**src/rtl/mem_port_arbiter_pkg.sv**
```systemverilog
// mem_port_arbiter_pkg: shared FSM states, grant encodings and full-word lane mask for mem_port_arbiter
package mem_port_arbiter_pkg;
  typedef enum logic [1:0] {IDLE, ISSUE, WAIT, RESP} state_t;
  localparam logic [1:0] GNT_NONE = 2'd0;
  localparam logic [1:0] GNT_FETCH = 2'd1;
  localparam logic [1:0] GNT_DATA = 2'd2;
  localparam logic [3:0] SEL_WORD = 4'b1111;
endpackage

```
**src/rtl/mem_port_arbiter.sv**
```systemverilog
// mem_port_arbiter: shares one single-port RAM between fetch (if_*) and load/store (mem_*) ports, data first; ram_* drives the RAM, busy_o flags a transaction in flight
module mem_port_arbiter
  import mem_port_arbiter_pkg::*;
#(
  parameter int ADDR_W = 32,
  parameter int DATA_W = 32,
  parameter int RAM_LATENCY = 1
) (
  input  logic              clk,
  input  logic              rst,
  input  logic              if_req_i,
  input  logic [ADDR_W-1:0] if_addr_i,
  output logic [DATA_W-1:0] if_data_o,
  output logic              if_ready_o,
  input  logic              mem_req_i,
  input  logic              mem_we_i,
  input  logic [3:0]        mem_sel_i,
  input  logic [ADDR_W-1:0] mem_addr_i,
  input  logic [DATA_W-1:0] mem_wdata_i,
  output logic [DATA_W-1:0] mem_rdata_o,
  output logic              mem_ready_o,
  output logic              ram_ce_o,
  output logic              ram_we_o,
  output logic [3:0]        ram_sel_o,
  output logic [ADDR_W-1:0] ram_addr_o,
  output logic [DATA_W-1:0] ram_wdata_o,
  input  logic [DATA_W-1:0] ram_rdata_i,
  output logic              busy_o
);
  localparam int CW = (RAM_LATENCY < 1) ? 1 : $clog2(RAM_LATENCY + 1);
  state_t state, state_nxt;
  logic [1:0] gnt;
  logic [CW-1:0] cnt;
  logic we;
  logic [3:0] sel;
  logic [ADDR_W-1:0] addr;
  logic [DATA_W-1:0] wdata;
  logic cap;
  always_comb begin
    state_nxt = state;
    cap = 1'b0;
    case (state)
      IDLE: state_nxt = (mem_req_i || if_req_i) ? ISSUE : IDLE;
      ISSUE: begin
        cap = !we && RAM_LATENCY == 0;
        state_nxt = (we || RAM_LATENCY == 0) ? RESP : WAIT;
      end
      WAIT: begin
        cap = cnt == CW'(1);
        state_nxt = cap ? RESP : WAIT;
      end
      default: state_nxt = IDLE;
    endcase
  end
  always_ff @(posedge clk) begin
    if (rst) begin
      state <= IDLE;
      gnt <= GNT_NONE;
      cnt <= '0;
      we <= 1'b0;
      sel <= '0;
      addr <= '0;
      wdata <= '0;
      if_data_o <= '0;
      mem_rdata_o <= '0;
    end else begin
      state <= state_nxt;
      if (state == IDLE && mem_req_i) begin
        gnt <= GNT_DATA;
        we <= mem_we_i;
        sel <= mem_sel_i;
        addr <= mem_addr_i;
        wdata <= mem_wdata_i;
      end else if (state == IDLE && if_req_i) begin
        gnt <= GNT_FETCH;
        we <= 1'b0;
        sel <= SEL_WORD;
        addr <= if_addr_i;
        wdata <= '0;
      end else if (state == RESP) begin
        gnt <= GNT_NONE;
      end
      if (state == ISSUE) cnt <= CW'(RAM_LATENCY);
      else if (state == WAIT) cnt <= cnt - 1'b1;
      if (cap && gnt == GNT_DATA) mem_rdata_o <= ram_rdata_i;
      if (cap && gnt == GNT_FETCH) if_data_o <= ram_rdata_i;
    end
  end
  assign ram_ce_o = state == ISSUE || state == WAIT;
  assign ram_we_o = state == ISSUE && we;
  assign ram_sel_o = sel;
  assign ram_addr_o = addr;
  assign ram_wdata_o = wdata;
  assign if_ready_o = state == RESP && gnt == GNT_FETCH;
  assign mem_ready_o = state == RESP && gnt == GNT_DATA;
  assign busy_o = state != IDLE;
endmodule

```
**config.mk**
```make
export PLATFORM = ihp-sg13g2
export DESIGN_NAME = mem_port_arbiter
export DESIGN_NICKNAME = d
export VERILOG_FILES = /design/src/rtl/mem_port_arbiter_pkg.sv /design/src/rtl/mem_port_arbiter.sv
export SDC_FILE = /design/constraint.sdc
export NUM_CORES = 1
export LEC_CHECK = 0
export BUFFER_PORTS_ARGS = -buffer_cell sg13g2_buf_4
export CAP_MARGIN = 20
export CELL_PAD_IN_SITES_DETAIL_PLACEMENT = 0
export CELL_PAD_IN_SITES_GLOBAL_PLACEMENT = 1
export CORE_UTILIZATION = 43
export DETAILED_ROUTE_END_ITERATION = 8
export PLACE_DENSITY_LB_ADDON = 0.1
export SLEW_MARGIN = 20
export SYNTH_ARGS = -nofsm -noshare
export SYNTH_HDL_FRONTEND = slang
export SYNTH_SLANG_ARGS = --single-unit
```
**constraint.sdc**
```tcl
create_clock -name clk -period 2.4 [get_ports clk]
set_clock_uncertainty 0.15 [all_clocks]
set_input_delay 0.48 -clock clk [delete_from_list [all_inputs] [get_ports clk]]
set_output_delay 0.48 -clock clk [all_outputs]
set_load 0.005 [all_outputs]
```
==> out/results.ini, run 1 <==
[drt]
dr_total_vias=5756
drtIter0Drc=220
drc=0
viasPerCell=5.04
wirelength_um=29200
drtAntennaViolNets=0
routedWlPerCell_um=25.6
dr.pass1.iters=4

[run_status]
failed_checks=max-fanout violations
status=finished with violations

[cells_and_area]
final_cells=1141
finalInstanceArea_mm2=0.0186
num_antenna_cells=0
drive_above_1_share_pct=29.1
nets=1270
synthToLayoutAreaGrowth_pct=53.4

[job]
maxCapViolCount=0

[critical_path]
cp_top_family=buffers and inverters
cp.buffers_inverters=3
r2r_cells=6
required_ns=1.77
cp_slowest_cell=dfrbpq_1
crit_fanout=8
critPathArrivalTime_ns=1.08
slowest_delay_ns=0.19
path_class=flop to output port
worstSetupPathDepth=4
startpoint_type=flop
cp_cell_sequence=buf_1 -> nor2_1 -> inv_2 -> buf_4
endpoint_kind=output port

[synth]
syn-cell-area_mm2=0.0122
ys_top_cells_by_area=dfrbpq_1 (56%), mux2_1 (9.3%), nor2b_1 (7.5%)
synth_top_area_share_pct=55.6
synth_most_common_cell=dfrbpq_1
yosys_most_used_dff=dfrbpq_1
yosysSeqAreaShare_pct=55.6
yosys_warnings=1
syn-mean-instance-area_um2=18.7
syn-instance-count=650
synth_top_cell_by_area=dfrbpq_1
synth_common_cells=dfrbpq_1 (138), nor2b_1 (100), o21ai_1 (66)
synth-seq-cells=138
ys_types=25

[cts]
tritoncts=done
path_clk_slew_ns=0.03
postCtsSetupBuffers=0
cts_buffers=49
cts.sinks=138
post_cts_resized=0
clk_path_buf_depth=3
ctsHoldBuffers=0
root_buffer=buf_8
cts-htree-levels=5
clk_latency_ns=0.37

[worst_hold_path]
hold_class=input pin to flop
min_delay_path_depth=3

[timing]
tightestPinTransition_ns=0.260
slew_headroom_pct=89.6
final-setup-viol-count=0
rsz0062_at_grt=false
drv_fanout=1
fmax_mhz=585
setup_tns_ns=0
whs_ns=0.141
finalHoldViolCount=0
period_needed_ns=1.71
slew_violations=0
finalCritPeriodShare_pct=71.3

[grt]
gr-total-overflow=0
grt_max_degree=17
antenna_found_initial=0
metal3_usage_pct=16.4
grt_busiest_layer=Metal2
grtUsageTotal_pct=9.54
metal2_usage_pct=22.4
grt_pass1_vias=6350
gr-usage-metal4_pct=0
grt_pass1_wl_um=44100

[place]
gp_congestion=0.579
numPlacedInstances=1082
io_buffers=273
dpl.hpwl_um=23700
place_area_mm2=0.0171

[floorplan]
fp.dieW_um=203
die_area_mm2=0.0412
start_util_pct=43.6
rows=44
core_mm2=0.0279
ioPinCount=274
die_h_um=203
taps=0

[power_and_ir_drop]
total_power_mw=7.80
peakVddDrop_mv=6.27
p_per_area_mw_per_mm2=418
p_leak_nw=732

==> per-layer routing <==
| layer | vias to the layer above | routed length [um] |
|---|---|---|
| Metal1 | 3165 | - |
| Metal4 | 2 | 160 |
| Metal3 | 38 | 14100 |
| Metal5 | - | 6 |
| Metal2 | 2551 | 14900 |
==> per-stage QoR <==
stage	worst slack, ns	utilization [%]
after floorplan	1.04	-
after global placement	0.689	61.3
after detailed placement	0.686	61.3
after CTS	0.619	66.9
after global routing	0.546	66.9
final	0.690	66.9
==> worst min-delay path, stage by stage <==
cell,delay (ns)
buf_4,0.06
inv_1,0.03
a221oi_1,0.06
==> cells by family after synthesis <==
kind of cell / count (synthesis) / share of synthesized area [%]
muxes: 65 / 9.75
other: 1 / 0.0597
buffers and inverters: 101 / 7.06
and+or+nand+nor: 204 / 15.2
DFF: 138 / 55.6
xor gates and xnor gates: 1 / 0.119
AOI/OAI and AO/OA: 140 / 12.1
==> path summary, 6_finish.rpt <==
check	from	to	slack (ns)
setup / recovery	state[1]$_SDFF_PP0_	busy_o	0.69
hold / removal	mem_sel_i[3]	ram_sel_o[3]$_SDFFE_PP0P_	0.14
setup reg to reg	state[0]$_SDFF_PP0_	if_data_o[16]$_SDFFE_PP0P_	0.73
hold reg to reg	ram_wdata_o[22]$_SDFFE_PP0P_	ram_wdata_o[22]$_SDFFE_PP0P_	0.15
==> layout by cell type, fill, tap and decap left out, types with 3 or more instances in the layout <==
cell type / count
buf_16: 16
tiehi: 138
o21ai_1: 66
buf_1: 78
nand2b_1: 55
a21oi_1: 35
nand3b_1: 3
mux2_1: 62
nor2b_1: 100
mux2_2: 3
dfrbpq_1: 138
buf_2: 4
buf_8: 33
inv_1: 50
a221oi_1: 37
nand2_1: 3
nor2_1: 5
nand3_1: 33
buf_4: 273
==> power by group <==
part,switching (mW),internal [mW]
registers,0.112,3.54
clock network,0.845,1.99
logic,0.642,0.671
==> layout make-up <==
cell class,instances,area [um2]
inverters,41,225
clock inverters,10,54.4
clock buffers,49,1500
multi-input cells,410,4530
fillers,1375,9230
tie cells,138,1000
flip-flops and latches,138,6760
repair buffers,355,4570
==> state kept, by name, summed over array words and instances (netlist names) <==
signal,count
if_data_o,32
mem_rdata_o,32
ram_addr_o,32
ram_wdata_o,32
ram_sel_o,4
gnt,2
state,2
cnt,1
we,1
(Power assumes the default switching activity.)
==> run 2: changes to the inputs <==
CORE_UTILIZATION = 40   (was 43)
clock period = 1.8 ns   (was 2.4 ns; I/O delays follow)
==> run 2 against run 1 <==
The flow still finishes with violations (max-fanout violations). Utilization is 3.5 points lower. Power is 33% higher. Global-route usage is 0.36 points lower. Setup slack worse by 0.48 ns. Sequential power is 33% higher. Die area is 6.2% higher. Critical path depth is 1 lower. Register-to-register slack worse by 0.46 ns.
==> out/results.ini, run 2 (synthesis gave the netlist of run 1 again) <==
[place]
dpl.hpwl_um=24900
io_buffers=273
numPlacedInstances=1092
gp_congestion=0.576

[cts]
post_cts_resized=0
clk_latency_ns=0.36
root_buffer=buf_8
cts.sinks=138
postCtsSetupBuffers=0
tritoncts=done
ctsHoldBuffers=0
cts_buffers=49
clk_path_buf_depth=3
cts-htree-levels=5
path_clk_slew_ns=0.02

[critical_path]
cp_slowest_cell=xor2_1
required_ns=1.29
crit_fanout=8
startpoint_type=flop
critPathArrivalTime_ns=1.08
path_class=flop to output port
cp.buffers_inverters=2
cp_cell_sequence=buf_1 -> xor2_1 -> buf_4
endpoint_kind=output port
cp_top_family=buffers and inverters
slowest_delay_ns=0.22

[floorplan]
die_area_mm2=0.0438
ioPinCount=274
rows=45
core_mm2=0.0296
start_util_pct=41.1
fp.dieW_um=209
die_h_um=209
taps=0

[grt]
gr-total-overflow=0
antenna_found_initial=0
grt_pass1_vias=6408
grtUsageTotal_pct=9.18
grt_pass1_wl_um=45600
grt_max_degree=17

[drt]
viasPerCell=5.08
dr.pass1.iters=5
drtAntennaViolNets=0
routedWlPerCell_um=26.2
drtIter0Drc=197
dr_total_vias=5847
wirelength_um=30200
drc=0

[cells_and_area]
fillCellCount=1521
synthToLayoutAreaGrowth_pct=54.2
ff_latch_area_mm2=0.00676
nets=1281
drive_above_1_share_pct=29.1
layout.cells.most_common=buf_4
final_cell_mix=buf_4 (275), dfrbpq_1 (138), tiehi (138), nor2b_1 (100), buf_1 (85)
multi_input_area_mm2=0.00453
num_antenna_cells=0
final_cells=1152

[power_and_ir_drop]
power_frac_seq_pct=46.9
peakVddDrop_mv=13.9
combPwrFrac_pct=17.1
p_int_mw=8.27
p_leak_nw=828
swShare_pct=20.4
p_per_area_mw_per_mm2=555
clock_power_share_pct=36.0
switchingPower_mw=2.13

[timing]
rsz0062_at_grt=false
tightestPinTransition_ns=0.237
slew_violations=0
period_needed_ns=1.59
finalCritPeriodShare_pct=88.1
slew_headroom_pct=90.5
drv_fanout=1
finalHoldViolCount=0
final-setup-viol-count=0
setup_tns_ns=0
fmax_mhz=631

[job]
maxCapViolCount=0

[run_status]
status=finished with violations
failed_checks=max-fanout violations

[worst_hold_path]
hold_class=input pin to flop

==> run 2: changes by cell type in the layout (fill, tap and decap cells not counted) <==
| cell | delta |
|---|---|
| dlygate4sd3_1 | +1 |
| buf_2 | +1 |
| buf_4 | +2 |
| buf_1 | +7 |
==> run 2: path summary, 6_finish.rpt <==
check                                                start                            to  slack [ns]  depth (start not counted)
worst min-delay path                       mem_wdata_i[24]  ram_wdata_o[24]$_SDFFE_PP0P_        0.03                          3
worst min register to register  ram_addr_o[9]$_SDFFE_PP0P_    ram_addr_o[9]$_SDFFE_PP0P_        0.15                          2
worst max-delay path                   state[0]$_SDFF_PP0_                      ram_ce_o        0.21                          3
worst max register to register         state[1]$_SDFF_PP0_  mem_rdata_o[19]$_SDFFE_PP0P_        0.27                          5
==> run 2: layout make-up <==
cell class	instances	share of cell area [%]
clock buffers	49	8.03
clock inverters	10	0.290
inverters	41	1.20
multi-input cells	410	24.1
flip-flops and latches	138	36.1
tie cells	138	5.34
repair buffers	366	24.9
==> run 2: worst min-delay path: cells and delay by family <==
family	cells	cell delay (ns)
AO/OA/AOI/OAI	1	0.05
buffers and inverters	1	0.06
AND/OR/NAND/NOR	1	0.04
==> run 2: per-layer routing <==
layer / GRT usage (%) / wire (um) / vias to the layer above / part of all wire, %
Metal5: 0 / 0 / - / 0
Metal2: 21.4 / 15300 / 2604 / 51
Metal3: 15.8 / 14600 / 45 / 49
Metal4: 0 / 257 / 0 / 0.85
Metal1: - / - / 3198 / -
==> run 2: power by group through the flow <==
stage	logic (mW)	registers [mW]	clock network, mW
6_report	1.78	4.87	3.74
5_1_grt	1.96	4.91	3.95
3_3_place_gp	1.79	4.90	0
4_1_cts	1.80	4.88	3.80
2_1_floorplan	0.903	4.87	0
3_5_place_dp	1.79	4.91	0
==> run 2: stage by stage <==
| stage | util [%] | cell area, um2 | hold slack, ns | power [mW] | setup WS, ns |
|---|---|---|---|---|---|
| CTS | 63.4 | 18700 | 0.00560 | 10.5 | 0.180 |
| finish | 63.4 | 18700 | 0.0261 | 10.4 | 0.214 |
| floorplan | - | 13100 | 0.131 | 5.78 | 0.558 |
| global placement | 58.1 | 17200 | 0.143 | 6.69 | 0.285 |
| detailed placement | 58.1 | 17200 | 0.146 | 6.70 | 0.258 |
| global route | 63.4 | 18700 | 0.00165 | 10.8 | 0.123 |
==> run 3: changes to the inputs <==
CORE_MARGIN = 22   (was default)
PLACE_DENSITY = 0.84   (was default)
PLACE_DENSITY_LB_ADDON = default   (was 0.1)
==> run 3 against run 2 <==
The flow still finishes with violations (max-fanout violations). Final cell count about the same. Critical path depth unchanged. First-iteration DRC count up 71%. Power up 0.30%. Sequential cell count unchanged. Utilization unchanged. Setup slack worse by 0.041 ns.
==> out/results.ini, run 3 (synthesis gave the netlist of run 1 again) <==
[critical_path]
path_class=flop to output port
rrSetupSlack_ns=0.37
required_ns=1.29
crit_fanout=8
startpoint_type=flop
critPathArrivalTime_ns=1.12
endpoint_kind=output port

[drt]
wirelength_um=31100
viasPerCell=5.17
drtIter0Drc=337
drtAntennaViolNets=0
drc=0
metal4WireLength_um=463
routedWlPerCell_um=27.0
dr.pass1.iters=4
dr_total_vias=5945
wl_metal3_um=13400
wl_metal2_um=17200

[cells_and_area]
fillCellCount=1500
ff_latch_area_mm2=0.00676
final_cell_mix=buf_4 (274), dfrbpq_1 (138), tiehi (138), nor2b_1 (100), buf_1 (81)
drive_above_1_share_pct=29.5
layout.cells.most_common=buf_4
multi_input_area_mm2=0.00453
num_antenna_cells=0
synthToLayoutAreaGrowth_pct=54.2
nets=1280

[timing]
slew_headroom_pct=89.1
drv_fanout=1
slew_violations=0
fmax_mhz=615
finalHoldViolCount=0
tightestPinTransition_ns=0.272
period_needed_ns=1.63
finalCritPeriodShare_pct=90.4
rsz0062_at_grt=false
final-setup-viol-count=0
setup_tns_ns=0

[cts]
path_clk_slew_ns=0.03
cts.sinks=138
root_buffer=buf_8
clk_latency_ns=0.36
cts_buffers=49
tritoncts=done
ctsHoldBuffers=0
cts-htree-levels=5
postCtsSetupBuffers=0
clk_path_buf_depth=3
post_cts_resized=0

[power_and_ir_drop]
swShare_pct=20.7
p_int_mw=8.28
combPwrFrac_pct=17.1
power_frac_seq_pct=46.8
p_per_area_mw_per_mm2=557
clock_power_share_pct=36.1
peakVddDrop_mv=6.98
switchingPower_mw=2.15
p_leak_nw=832
total_power_mw=10.4

[floorplan]
taps=0
die_area_mm2=0.0477
start_util_pct=41.1
rows=45
ioPinCount=274
die_h_um=218
fp.dieW_um=218
core_mm2=0.0296

[place]
gp_congestion=0.593
dpl.hpwl_um=25600
io_buffers=273

[grt]
gr-total-overflow=0
antenna_found_initial=0
grt_pass1_wl_um=46300
metal2_usage_pct=22.2
gr-usage-metal4_pct=0
grt_busiest_layer=Metal2
grt_pass1_vias=6358
grt_max_degree=17
grtUsageTotal_pct=8.66
metal3_usage_pct=13.4

[run_status]
failed_checks=max-fanout violations
status=finished with violations

[job]
maxCapViolCount=0

[worst_hold_path]
hold_class=input pin to flop

[run 3: metrics by stage]
stage               setup slack, ns  hold slack, ns  utilization (%)  instances  cell area, um2
floorplan                     0.558           0.131                -        787           13100
global placement              0.345           0.139             58.1       1092           17200
global route                 0.0417       0.0000633             63.4       1151           18700
finish                        0.174          0.0246             63.4       1151           18700
CTS                           0.129         0.00469             63.4       1151           18700
detailed placement            0.311           0.142             58.1       1092           17200
[run 3: per-layer routing]
layer	vias to the layer above	share of wire [%]
Metal5	-	0
Metal4	0	1.5
Metal2	2700	55
Metal1	3183	-
Metal3	62	43
[run 3: worst paths after layout]
kind | depth (start not counted) | to | from
max | 3 | busy_o | state[0]$_SDFF_PP0_
min | 3 | ram_sel_o[3]$_SDFFE_PP0P_ | mem_sel_i[3]
min reg2reg | 2 | we$_SDFFE_PP0P_ | we$_SDFFE_PP0P_
max reg2reg | 5 | ram_addr_o[12]$_SDFFE_PP0P_ | state[0]$_SDFF_PP0_
[run 3: critical path: stages, from the launching register on]
cell and delay [ns]:
dfrbpq_1 0.22, nor2_1 0.25, inv_2 0.16, buf_4 0.12
[run 3: layout make-up]
cell class | instances | area share (%)
Sequential cell | 138 | 36.1
Timing Repair Buffer | 365 | 24.9
Multi-Input combinational cell | 410 | 24.1
Clock buffer | 49 | 8.03
Tie cell | 138 | 5.34
Inverter | 41 | 1.20
Clock inverter | 10 | 0.290
[run 3: power groups by stage]
stage	sequential, mW	combinational [mW]	clock (mW)
6_report	4.88	1.79	3.76
5_1_grt	4.92	1.95	3.96
4_1_cts	4.89	1.81	3.80
3_5_place_dp	4.92	1.80	0
3_3_place_gp	4.91	1.79	0
2_1_floorplan	4.87	0.903	0
